## config.mk

```make
export PLATFORM = asap7
export DESIGN_NAME = store_rmw_ctrl
export DESIGN_NICKNAME = d
export VERILOG_FILES = /design/src/rtl/store_rmw_ctrl.sv
export SDC_FILE = /design/constraint.sdc
export NUM_CORES = 1
export LEC_CHECK = 0
export BUFFER_PORTS_ARGS = -buffer_cell BUFx2_ASAP7_75t_R
export CORE_ASPECT_RATIO = 1.2
export CORE_MARGIN = 2.5
export CORE_UTILIZATION = 47
export CORNER = TC
export DETAILED_ROUTE_END_ITERATION = 6
export GPL_TIMING_DRIVEN = 0
export PLACE_DENSITY = 0.78
export SYNTH_ARGS = -nofsm -noshare
export SYNTH_HDL_FRONTEND = slang
export SYNTH_SLANG_ARGS = --single-unit
export TNS_END_PERCENT = 50
```

## constraint.sdc

```tcl
# times in ps, capacitances in fF
create_clock -name clk -period 230 [get_ports clk]
set_input_delay 11.5 -clock clk [delete_from_list [all_inputs] [get_ports clk]]
set_output_delay 11.5 -clock clk [all_outputs]
set_load 1 [all_outputs]
```

## src/rtl/store_rmw_ctrl.sv

```systemverilog
// store_rmw_ctrl: store sequencer. Runs the read-modify-write that a sub-word
// store (sh/sb) needs and the single write that a full-word store (sw) needs,
// behind one start/done handshake.
// Optional feature macro: STORE_BYPASS_EN adds a one-entry cache of the last
// written word. A sub-word store that hits this entry skips the memory read.
module store_rmw_ctrl #(
  parameter int MEM_LAT = 1,
  parameter int ADDR_W  = 32
) (
  input  logic              clk,
  input  logic              reset,
  input  logic              start,
  input  logic [1:0]        ss_ctrl,
  input  logic [ADDR_W-1:0] addr,
  input  logic [31:0]       regb,
  input  logic              flush,
  input  logic [31:0]       mem_rdata,
  output logic [ADDR_W-1:0] mem_addr,
  output logic              mem_rd,
  output logic              mem_wr,
  output logic [31:0]       mem_wdata,
  output logic              busy,
  output logic              done,
  output logic              err
);

  localparam logic [1:0] SS_SW   = 2'b01;
  localparam logic [1:0] SS_SH   = 2'b11;
  localparam logic [1:0] SS_SB   = 2'b10;
  localparam logic [1:0] SS_ILL  = 2'b00;
  localparam logic [2:0] RD_LAST = 3'(MEM_LAT - 1);

  typedef enum logic [1:0] {IDLE, READ, WRITE, DONE} state_t;

  state_t      state;
  logic [31:0] mdr;
  logic [31:0] regb_q;
  logic [1:0]  op_q;
  logic [2:0]  rd_cnt;
  logic        hit;
  logic [31:0] byp_data;
  logic [ADDR_W-1:0] word_addr;

  // Sub-word data always lands in the low bits, whatever addr[1:0] says.
  function automatic logic [31:0] merge(input logic [1:0] op,
                                        input logic [31:0] base,
                                        input logic [31:0] data);
    case (op)
      SS_SH:   merge = {base[31:16], data[15:0]};
      SS_SB:   merge = {base[31:8],  data[7:0]};
      default: merge = data;
    endcase
  endfunction

  // Masking instead of slicing keeps every address bit in the logic cone.
  assign word_addr = addr & ~ADDR_W'(3);

  // Write data is a pure function of registered state, so it is stable for the whole WRITE cycle.
  assign mem_wdata = (state == WRITE) ? merge(op_q, mdr, regb_q) : 32'h0;

`ifdef STORE_BYPASS_EN
  logic              byp_valid;
  logic [ADDR_W-1:0] byp_addr;
  logic [31:0]       byp_word;

  // A flush in the accept cycle wins over a hit, so stale data is never merged.
  assign hit      = byp_valid && (byp_addr == word_addr) && !flush;
  assign byp_data = byp_word;

  // The bypass entry tracks the last written word; flush beats a same-cycle update.
  always_ff @(posedge clk or negedge reset) begin
    if (!reset) begin
      byp_valid <= 1'b0;
      byp_addr  <= '0;
      byp_word  <= 32'h0;
    end else if (flush) begin
      byp_valid <= 1'b0;
    end else if (state == WRITE) begin
      byp_valid <= 1'b1;
      byp_addr  <= mem_addr;
      byp_word  <= mem_wdata;
    end
  end
`else
  logic unused_flush;
  assign unused_flush = flush;
  assign hit          = 1'b0;
  assign byp_data     = 32'h0;
`endif

  // Sequencer: state, latched operands and registered memory/handshake outputs.
  always_ff @(posedge clk or negedge reset) begin
    if (!reset) begin
      state    <= IDLE;
      mdr      <= 32'h0;
      regb_q   <= 32'h0;
      op_q     <= 2'b00;
      rd_cnt   <= 3'd0;
      mem_addr <= '0;
      mem_rd   <= 1'b0;
      mem_wr   <= 1'b0;
      busy     <= 1'b0;
      done     <= 1'b0;
      err      <= 1'b0;
    end else begin
      case (state)
        IDLE: begin
          if (start) begin
            regb_q <= regb;
            op_q   <= ss_ctrl;
            rd_cnt <= 3'd0;
            busy   <= 1'b1;
            if (ss_ctrl == SS_ILL) begin
              state <= DONE;
              done  <= 1'b1;
              err   <= 1'b1;
            end else if (ss_ctrl == SS_SW || hit) begin
              state    <= WRITE;
              mem_wr   <= 1'b1;
              mem_addr <= word_addr;
              mdr      <= byp_data;
            end else begin
              state    <= READ;
              mem_rd   <= 1'b1;
              mem_addr <= word_addr;
            end
          end
        end
        READ: begin
          if (rd_cnt == RD_LAST) begin
            mdr    <= mem_rdata;
            mem_rd <= 1'b0;
            mem_wr <= 1'b1;
            state  <= WRITE;
          end else begin
            rd_cnt <= rd_cnt + 3'd1;
          end
        end
        WRITE: begin
          mem_wr   <= 1'b0;
          mem_addr <= '0;
          done     <= 1'b1;
          state    <= DONE;
        end
        DONE: begin
          done  <= 1'b0;
          err   <= 1'b0;
          busy  <= 1'b0;
          state <= IDLE;
        end
        default: state <= IDLE;
      endcase
    end
  end

endmodule

```

# Word level (Yosys, flattened, before mapping)
# Index checks and enable logic that the tools add are counted.
# word_totals
reg_bits	108
in_bits	102
out_inout_bits	69
wordCells	77
# classes
add_sub_neg	1
n_eq_ne	13
muxes	34
reduce_logical	18
# ops
op	n
2-to-1 mux 32 bit	7
case mux 32 bit (2 select lines)	3
AND reduction 5 bit	3
inequality test 2 bit (second input constant)	7
AND reduction 3 bit	4
2-to-1 mux 1 bit	11
equality test 2 bit (second input constant)	4
2-to-1 mux 2 bit	4
case mux 2 bit (4 select lines)	1
2-to-1 mux 3 bit	2
case mux 1 bit (2 select lines)	3
case mux 1 bit (3 select lines)	2
case mux 3 bit (2 select lines)	1
AND reduction 2 bit	3
nonzero test 2 bit	3
nonzero test 3 bit	2
equality test 2 x 1 -> 1 bit (second input constant)	2
zero test 2 bit	2
adder 3 x 1 -> 3 bit (second input constant)	1
zero test 3 bit	1

# Logic depth before layout (Yosys ltp)
# Gate-level depths: netlist of run 1.
# depth
depth_word	5
depth_mapped	6
mapped_depth_nobuf	4

# Least setup slack after synthesis of run 1
# OpenSTA, ideal clock, no wires.
# synth_timing
path_kind	reg2reg
startpoint	register rd_cnt[0]
endpoint	register mdr[10]
setup_ps	18.8
arrival_time_ps	226.1
required_ps	211.2
slack_ps	-14.9
stages_incl_launch_ff	6
path_buffers	1
synth_period_minus_slack_ps	244.9
cell_sequence	DFFASRHQNx1 -> AND4x1 -> AO32x2 -> BUFx4f -> AND3x1 -> AO21x2
# synth_via
elab_chain_cells	3
# synth_lines
item	line_no	rtl
start: declaration	39	logic [2:0] rd_cnt;
start signal: assignment	136	rd_cnt <= rd_cnt + 3'd1;
zero test 3 bit	130	if (rd_cnt == RD_LAST) begin
inequality test 2 bit (no line)	-	
AND reduction 5 bit (no line)	-	
end signal: assignment	121	mdr <= byp_data;
end signal: assignment	131	mdr <= mem_rdata;
end: declaration	36	logic [31:0] mdr;
# Every way passes these cells.
# A chain may end at the register's enable or synchronous reset.

# Worst setup path in the final report of run 1
# layout_timing
startpoint	register state[0]
endpoint	output mem_wdata[13]
# layout_via
elab_chain_cells	2
# layout_lines
item	line_no	rtl
start: declaration	35	state_t state;
start signal: assignment	94	state <= IDLE;
start signal: assignment	114	state <= DONE;
start signal: assignment	118	state <= WRITE;
equality test 2 bit	59	assign mem_wdata = (state == WRITE) ? merge(op_q, mdr, regb_q) : 32'h0;
2-to-1 mux 32 bit	59	
end: declaration	21	output logic [31:0] mem_wdata,
# Every way passes these cells.

==> results of run 1 <==
## layout make-up
cell class / count / share of cell area, %
Tie cell: 100 / 3.999
Clock buffer: 12 / 1.373
Clock inverter: 4 / 0.3466
Buffer: 34 / 3.639
Inverter: 67 / 2.733
Multi-Input combinational cell: 276 / 23.66
Tap cell: 96 / 2.559
Sequential cell: 98 / 33.96
Timing Repair Buffer: 389 / 27.73
## worst min path at each step
stage | end | slack (ps) | depth (start not counted)
3_3_place_gp | regb_q[16] | 36 | 2
2_1_floorplan | busy | -10 | 0
5_1_grt | state[1] | 0.4 | 4
4_1_cts | mem_addr[12] | -24 | 3
3_5_place_dp | mem_addr[27] | 17 | 1
6_report | state[1] | 3 | 4
## cell families (layout without fill, tap and decap cells)
logic type	count (synthesis)	count (layout)	share of synthesized area, %
compound gates	136	136	19.44
buf+inv	102	506	8.317
flops	98	98	54.20
other cells	2	100	0.1276
simple gates	140	140	17.91
## repair_timing
action	4_1_cts	5_1_grt
hold endpoints to repair	152	40
gates resized for setup	75	18
hold buffers	174	39
pin swaps	10	21
cloned	3	1
setup buffers	12	2
endpoints found under the setup margin	117	99
## power breakdown
part           switching [µW]  internal (µW)
combinational             744            818
clock                     176            131
sequential                136            818
total                    1060           1770
## tightest hold or removal path, stage by stage
cell and delay [ps]:
BUFx2 15, BUFx3 22, AO21x1 22, OA21x2 16
## state kept, by name, indices dropped and copies added, names as in the netlist
name / cells
state: 2
mem_wr: 1
err: 1
mem_addr: 30
regb_q: 32
rd_cnt: 3
done: 1
busy: 1
mem_rd: 1
op_q: 2
mdr: 24
## per-layer routing
metal  part of all wire, %  routed length, µm  vias to the layer above  track usage, %
M1                       -                  -                     2459               -
M2                      32                712                     3436           17.42
M3                      49               1101                      576           17.73
M4                      15                348                       72           4.597
M5                     4.0                 91                        0           2.603
M6                       0                  0                        0               0
M7                       0                  0                        -               0
## Yosys cell counts (all sizes together), types with 2 or more instances
library cell	n
OAI21	3
BUF	35
DFFASRHQN	98
OA211	25
NOR2	44
AND3	60
OA21	5
AOI21	2
INV	67
OR3	3
AND2	3
NAND2	28
AO21	97
## through the flow
step	utilization (%)	total power, µW
3_5_place_dp	61.90	2252
6_report	76.99	2824
2_1_floorplan	-	1906
5_1_grt	76.99	2918
3_3_place_gp	61.28	2227
4_1_cts	74.40	2759
## cells in the final DEF, fill, tap and decap left out, drive strengths merged
cell type / count
OR2: 1
AOI22: 1
INV: 71
AO32: 1
OA21: 5
BUF: 435
TIELO: 2
AO22: 1
DFFASRHQN: 98
TIEHI: 98
OAI21: 3
AND3: 60
NOR2: 44
OA211: 25
NAND2: 28
AO221: 1
AOI21: 2
AND4: 1
AO21: 97
OR3: 3
AND2: 3
==> flow_metrics.env, run 1 <==
export IMPL_drt_initial_drc_count=132
export IMPL_dp_slack_ps=-38.96
export IMPL_cts_tree="built"
export IMPL_synth_distinct_cells=26
export IMPL_critPathSlowestCell="DFFASRHQNx1"
export IMPL_drive_gt1_share_pct=50.92
export IMPL_synth_area_leader_cell="DFFASRHQNx1"
export IMPL_cp_num_buf_inv=3
export IMPL_p_leak_uw=0.08450
export IMPL_finalClockSkew_ps=4.969
export IMPL_synth_area_leaders="DFFASRHQNx1 54%, AO21x1 10%, AND3x1 7.5%"
export IMPL_hold_start="start"
export IMPL_stdcell_area_um2=109.4
export IMPL_synth_top_cell_area_share_pct=54.20
export IMPL_cts_sink_count=98
export IMPL_tightest_slew_ps=73.56
export IMPL_dieArea_um2=292.1
export IMPL_clkLatencyLatePin_ps=67
export IMPL_clkTransAtPathRegs_ps=28
export IMPL_setup_viol=87
export IMPL_slew_viol_final=0
export IMPL_core_um2=142.1
export IMPL_wire_per_inst_um=2.094
export IMPL_period_minus_slack_ps=280.4
export IMPL_endpoint="mem_wdata[13]"
export IMPL_dp_cells=830
export IMPL_fillers=646
export IMPL_drt_vias_per_instance=6.081
export IMPL_synth_cell_area_um2=68.54
export IMPL_p_per_area_nw_per_um2=25820
export IMPL_place_area_um2=87.95
export IMPL_timing_rr_start="state[1]"
export IMPL_setup_tns_ps=-2411
export IMPL_grt_max_degree=44
export IMPL_status="complete, but fails checks"
export IMPL_violations="negative setup slack"
export IMPL_async_flop_share_pct=100.0
export IMPL_cp_max_fo=5
export IMPL_grt_pass1_wl_um=3264
export IMPL_die_x_um=16.02
export IMPL_numCtsBuffers=9
export IMPL_ys_seq_elements=98
export IMPL_path_class="flop to primary output"
export IMPL_critPathLaunchType="flop"
export IMPL_fin_crit_sh_pct=121.9
export IMPL_vdd_ir_drop_max_mv=12.15
export IMPL_r2r_slack_ps=-34
export IMPL_hold_class="primary input to flop"
export IMPL_io_buffers=156
export IMPL_r2r_end="mdr[17]"
export IMPL_hold_ws_ps=3.005
export IMPL_worstRegToRegCells=6
export IMPL_cts_max_level=3
export IMPL_yosysSeqAreaShare_pct=54.20
export IMPL_start_util_pct=48.25
export IMPL_hold_viol=0
export IMPL_hpwlAfterDp_um=1472
export IMPL_ant_nets=0
export IMPL_cts_path_max_buffers=2
export IMPL_cts_root_buf="BUFx4"
export IMPL_drt_total_wl_um=2253
export IMPL_fin_ws_ps=-50.41
export IMPL_grt_pass1_vias=6104
export IMPL_max_clock_freq_mhz=3566
export IMPL_io_pins=171
export IMPL_critPathMaxStageDelay_ps=70
export IMPL_avgSynthCellArea_um2=0.1434
export IMPL_drc=0
export IMPL_slew_headroom_pct=77.01
export IMPL_crit_chain="BUFx6f -> AND2x4 -> BUFx6f -> OA211x2 -> BUFx3"
export IMPL_gpl_final_weighted_congestion=0.5627
export IMPL_rsz0062_at_grt="yes"
export IMPL_fin_nets=1077
export IMPL_synthCells=478
export IMPL_antennaDiodeCount=0
export IMPL_synthFlopType="DFFASRHQNx1"
export IMPL_vias=6543
export IMPL_crit_required_ps=219
export IMPL_crit_family="flip-flops"
export IMPL_syn2layout_area_growth_pct=59.58
export IMPL_cp_data_arrival_time_ps=269
export IMPL_drtPass1Iterations=3
export IMPL_yosysWarnings=1
export IMPL_crit_top_cell="BUFx6f"
export IMPL_grt_total_usage_pct=8.686
export IMPL_finalNonFillerCells=1076
export IMPL_die_y_um=18.23
export IMPL_num_rows=48
export IMPL_multi_input_area_um2=25.88
export IMPL_crit_cells=5
export IMPL_startpoint="state[0]"
export IMPL_ff_latch_area_um2=37.15
export IMPL_grt_ovfl_total=0
export IMPL_maxCapViolCount=0
export IMPL_crit_path_end_kind="primary output"
Note: power is estimated with default switching activity, not from simulation.
==> run 2: changes to the inputs <==
HOLD_SLACK_MARGIN = 5.0   (was default)
==> flow_metrics.env, run 2 (synthesized netlist as in run 1, its figures left out) <==
export IMPL_syn2layout_area_growth_pct=60.86
export IMPL_hold_ws_ps=6.905
export IMPL_worstRegToRegCells=6
export IMPL_crit_path_end_kind="primary output"
export IMPL_drc=0
export IMPL_finalClockSkew_ps=5.384
export IMPL_drt_vias_per_instance=6.120
export IMPL_p_per_area_nw_per_um2=25670
export IMPL_grt_pass1_vias=6106
export IMPL_slew_viol_final=0
export IMPL_critPathSlowestCell="DFFASRHQNx1"
export IMPL_ant_nets=0
export IMPL_crit_chain="BUFx6f -> AND2x4 -> BUFx6f -> OA211x2 -> BUFx3"
export IMPL_cts_path_max_buffers=2
export IMPL_drt_initial_drc_count=155
export IMPL_crit_top_cell="BUFx6f"
export IMPL_largest_registers="regb_q x32, mem_addr x30, mdr x24"
export IMPL_post_route_util_pct=77.61
export IMPL_wire_per_inst_um=2.089
export IMPL_setup_viol=87
export IMPL_numCtsBuffers=9
export IMPL_cts_root_buf="BUFx4"
export IMPL_dieArea_um2=292.1
export IMPL_fin_ws_ps=-49.24
export IMPL_hold_viol=0
export IMPL_cp_num_buf_inv=3
export IMPL_regMostFlops="regb_q"
export IMPL_drive_gt1_share_pct=51.51
export IMPL_r2r_slack_ps=-35
export IMPL_largest_reg_flops=32
export IMPL_critPathLaunchType="flop"
export IMPL_vdd_ir_drop_max_mv=12.70
export IMPL_cp_data_arrival_time_ps=268
export IMPL_cp_max_fo=5
export IMPL_startpoint="state[0]"
export IMPL_endpoint="mem_wdata[13]"
export IMPL_grt_ovfl_total=0
export IMPL_p_leak_uw=0.08532
export IMPL_timing_rr_start="state[1]"
export IMPL_rsz0062_at_grt="yes"
export IMPL_dp_cells=830
export IMPL_layout_commonest_cell="BUFx2"
export IMPL_num_rows=48
export IMPL_period_minus_slack_ps=279.2
export IMPL_fin_nets=1089
export IMPL_crit_required_ps=219
export IMPL_max_clock_freq_mhz=3581
export IMPL_finalNonFillerCells=1088
export IMPL_tightest_slew_ps=83.91
export IMPL_io_buffers=156
export IMPL_violations="negative setup slack"
export IMPL_start_util_pct=48.25
export IMPL_cts_tree="built"
export IMPL_r2r_end="mdr[17]"
export IMPL_die_x_um=16.02
export IMPL_fin_crit_sh_pct=121.4
export IMPL_slew_headroom_pct=73.78
export IMPL_crit_cells=5
export IMPL_core_um2=142.1
export IMPL_crit_family="flip-flops"
export IMPL_antennaDiodeCount=0
export IMPL_grt_total_usage_pct=8.679
export IMPL_clkLatencyLatePin_ps=67
export IMPL_critPathMaxStageDelay_ps=69
export IMPL_io_pins=171
export IMPL_die_y_um=18.23
export IMPL_grt_pass1_wl_um=3262
export IMPL_drtPass1Iterations=4
export IMPL_hpwlAfterDp_um=1472
export IMPL_vias=6659
export IMPL_dp_slack_ps=-38.96
export IMPL_cts_max_level=3
export IMPL_path_class="flop to primary output"
export IMPL_final_cell_mix="357 x BUFx2, 98 x DFFASRHQNx1, 98 x TIEHIx1"
export IMPL_setup_tns_ps=-2362
export IMPL_clkTransAtPathRegs_ps=29
export IMPL_gpl_final_weighted_congestion=0.5627
export IMPL_hold_class="primary input to flop"
export IMPL_grt_max_degree=44
export IMPL_maxCapViolCount=0
export IMPL_status="complete, but fails checks"
export IMPL_drt_total_wl_um=2273
export IMPL_cts_sink_count=98
-- run 2: final cells by class --
| class | count | area [µm²] |
|---|---|---|
| timing repair buffer | 401 | 31.20 |
| clock buffer | 12 | 1.502 |
| buffer | 34 | 3.980 |
| fill | 637 | 31.81 |
| multi-input combinational | 276 | 25.88 |
| clock inverter | 4 | 0.3791 |
| sequential | 98 | 37.15 |
| inverter | 67 | 2.989 |
| tie | 100 | 4.374 |
| tap | 96 | 2.799 |
-- run 2: per-stage QoR --
stage / instance area, µm² / power, µW
finish: 110.3 / 2831
floorplan: 72.89 / 1906
global placement: 87.06 / 2227
detailed placement: 87.95 / 2252
global route: 110.3 / 2924
CTS: 105.7 / 2759
-- run 2: power by group --
part           switching [µW]  total [µW]  internal (µW)
Clock                     176         307            131
Combinational             748        1570            821
Sequential                137         955            818
Total                    1060        2830           1770
-- run 2: repair_timing --
item / CTS / global route
endpoints found under the hold margin: 153 / 52
gates cloned: 3 / 1
endpoints found under the setup margin: 117 / 99
gates resized for setup: 75 / 18
setup buffers: 12 / 2
hold buffers: 174 / 51
pin swaps: 10 / 21
-- run 2: worst min path at each step --
stage | start | endpoint | slack (ps) | cells past startpoint
after CTS | addr[12] | mem_addr[12] | -24 | 3
final | start | op_q[1] | 7 | 5
after detailed placement | reset | mem_addr[27] | 17 | 1
after global placement | regb[16] | regb_q[16] | 36 | 2
after floorplan | reset | busy | -10 | 0
after global routing | start | op_q[1] | 4 | 5
-- run 2: routing by layer --
metal	GRT usage, %	routed length [µm]
M7	0	0
M6	0	0
M5	2.603	90
M4	4.597	345
M3	17.73	1112
M2	17.39	724
-- run 2: worst register-to-register path: cells and delay by family, from the launching register on --
family | cells | stage delay [ps]
DFF | 1 | 69
AOI/OAI and AO/OA | 2 | 64
and+or+nand+nor | 2 | 61
buffers and inverters | 2 | 56
==> run 3: changes to the inputs <==
ABC_AREA = 1   (was default)
CORE_UTILIZATION = 49   (was 47)
PLACE_DENSITY = 0.82   (was 0.78)
==> flow_metrics.env, run 3 <==
export IMPL_cts_max_level=3
export IMPL_core_um2=162.1
export IMPL_period_minus_slack_ps=297.6
export IMPL_layout_commonest_cell="BUFx2"
export IMPL_maxCapViolCount=0
export IMPL_fin_nets=1203
export IMPL_die_y_um=19.22
export IMPL_ant_nets=0
export IMPL_synth_distinct_cells=30
export IMPL_p_leak_uw=0.1026
export IMPL_yosysSeqAreaShare_pct=44.98
export IMPL_drtPass1Iterations=4
export IMPL_hold_viol=0
export IMPL_setup_viol=129
export IMPL_synth_top_cell_area_share_pct=44.98
export IMPL_clkTransAtPathRegs_ps=32
export IMPL_largest_reg_flops=32
export IMPL_io_buffers=157
export IMPL_final_cell_mix="382 x BUFx2, 98 x DFFASRHQNx1, 98 x TIEHIx1"
export IMPL_synthSimpleGateAreaFrac_pct=25.08
export IMPL_num_rows=51
export IMPL_clkLatencyLatePin_ps=68
export IMPL_slew_viol_final=0
export IMPL_cp_max_fo=5
export IMPL_synth_compound_area_share_pct=20.58
export IMPL_syn2layout_area_growth_pct=58.71
export IMPL_crit_required_ps=219
export IMPL_yosysWarnings=1
export IMPL_drt_initial_drc_count=144
export IMPL_drt_vias_per_instance=6.292
export IMPL_dp_cells=897
export IMPL_crit_path_end_kind="primary output"
export IMPL_synth_adder_area_share_pct=0
export IMPL_dieArea_um2=323.9
export IMPL_finalNonFillerCells=1208
export IMPL_cts_sink_count=98
export IMPL_synth_cell_area_um2=82.60
export IMPL_fin_ws_ps=-67.60
export IMPL_antennaDiodeCount=0
export IMPL_path_class="flop to primary output"
export IMPL_finalClockSkew_ps=5.860
export IMPL_rsz0062_at_grt="yes"
export IMPL_drive_gt1_share_pct=54.70
export IMPL_fillers=524
export IMPL_synth_commonest_cells="98 x DFFASRHQNx1, 68 x INVx1, 59 x OAI21x1, 45 x NOR2x1, 40 x NAND2x1"
export IMPL_hold_class="primary input to flop"
export IMPL_regMostFlops="regb_q"
export IMPL_r2r_end="mdr[17]"
export IMPL_hpwlAfterDp_um=1691
export IMPL_timing_rr_start="state[0]"
export IMPL_gpl_final_weighted_congestion=0.5806
export IMPL_yosysMostFrequentCell="DFFASRHQNx1"
export IMPL_synth_xor_area_share_pct=0.1942
export IMPL_cts_root_buf="BUFx4"
export IMPL_io_pins=171
export IMPL_status="complete, but fails checks"
export IMPL_ys_seq_elements=98
export IMPL_r2r_slack_ps=-66
export IMPL_vias=7601
export IMPL_synth_comb_area_leader="simple AND/OR/NAND/NOR gates"
export IMPL_synth_area_leaders="DFFASRHQNx1 45%, OAI21x1 8.3%, NAND3x2 7.1%"
export IMPL_synthFlopType="DFFASRHQNx1"
export IMPL_grt_total_usage_pct=8.828
export IMPL_cts_path_max_buffers=2
export IMPL_grt_pass1_wl_um=3644
export IMPL_tightest_slew_ps=142.3
export IMPL_setup_tns_ps=-5817
export IMPL_holdPathStages=5
export IMPL_min_to="regb_q[9]"
export IMPL_worstRegToRegCells=11
export IMPL_cp_data_arrival_time_ps=286
export IMPL_synth_area_leader_cell="DFFASRHQNx1"
export IMPL_avgSynthCellArea_um2=0.1535
export IMPL_p_per_area_nw_per_um2=28350
export IMPL_synthCells=538
export IMPL_critPathLaunchType="flop"
export IMPL_stdcell_area_um2=131.1
export IMPL_fin_crit_sh_pct=129.4
export IMPL_grt_pass1_vias=6615
export IMPL_drt_total_wl_um=2754
export IMPL_place_area_um2=102.1
export IMPL_async_flop_share_pct=100.0
export IMPL_hold_ws_ps=10.07
export IMPL_hold_start="regb[9]"
export IMPL_drc=0
export IMPL_numCtsBuffers=9
export IMPL_slew_headroom_pct=55.54
export IMPL_die_x_um=16.85
export IMPL_max_clock_freq_mhz=3360
export IMPL_grt_ovfl_total=0
export IMPL_wire_per_inst_um=2.280
export IMPL_violations="negative setup slack"
export IMPL_grt_max_degree=40
export IMPL_largest_registers="regb_q x32, mem_addr x30, mdr x24"
export IMPL_start_util_pct=50.95
export IMPL_cts_tree="built"
export IMPL_vdd_ir_drop_max_mv=10.56
run 3: timing repair:
action | CTS | global route
cloned | 3 | 3
setup buffers | 24 | 19
pin swaps | 11 | 11
hold endpoints to repair | 179 | 59
endpoints found under the setup margin | 126 | 127
hold buffers | 189 | 59
resized for setup | 105 | 32
run 3: layer usage:
layer / GRT usage (%) / wire length (µm) / vias up
M7: 0 / 0 / -
M3: 19.10 / 1462 / 645
M5: 2.970 / 147 / 2
M2: 17.73 / 827 / 4097
M1: - / - / 2748
M4: 2.948 / 315 / 107
M6: 0 / 0 / 2
run 3: kinds of logic (layout without fill, tap and decap cells):
logic type             Yosys count  after routing
XOR/XNOR                         1              1
other                            2            100
AND/OR/NAND/NOR                169            169
buffers and inverters          114            584
AO/OA/AOI/OAI                  154            154
flip-flops                      98             98
run 3: final cells by class:
class                      instances  area (µm²)  share of cell area [%]
multi-input combinational        324       38.65                   29.49
sequential                        98       37.15                   28.34
timing repair buffer             456       36.45                   27.81
buffer                            41       6.051                   4.616
tie                              100       4.374                   3.337
inverter                          71       3.426                   2.614
tap                              102       2.974                   2.269
clock inverter                     6       1.021                  0.7786
clock buffer                      10      0.9914                  0.7563
run 3: report_power, final:
| part | leakage (µW) | total, µW | switching (µW) | internal (µW) |
|---|---|---|---|---|
| sequential | 0.0165 | 1040 | 199 | 845 |
| clock | 0.00187 | 281 | 189 | 91.5 |
| combinational | 0.0842 | 2390 | 1250 | 1150 |
| total | 0.103 | 3720 | 1630 | 2080 |
run 3: how the worst max path moves through the flow:
stage	to	startpoint	slack, ps	cells after the start
5_1_grt	mem_wdata[15]	state[0]	-76	7
6_report	mem_wdata[18]	state[0]	-68	7
3_3_place_gp	busy	state[1]	-48	6
2_1_floorplan	mdr[17]	state[0]	-25	8
4_1_cts	mem_wdata[18]	state[0]	-67	7
3_5_place_dp	mem_addr[19]	state[1]	-49	7
run 3: worst max-delay path, cell delays in order, from the launching register on:
cell,delay (ps)
DFFASRHQNx1,65
BUFx12,32
INVx11,8
NOR2x2,13
BUFx6f,22
BUFx4f,20
OA211x2,35
BUFx3,20
run 3: through the flow:
| step | setup slack, ps | total power [µW] | utilization, % |
|---|---|---|---|
| 2_1_floorplan | -24.80 | 2460 | - |
| 3_3_place_gp | -47.84 | 2805 | 62.56 |
| 3_5_place_dp | -48.68 | 2843 | 62.96 |
| 4_1_cts | -67.19 | 3442 | 75.97 |
| 5_1_grt | -75.86 | 3820 | 80.87 |
| 6_report | -67.60 | 3716 | 80.87 |
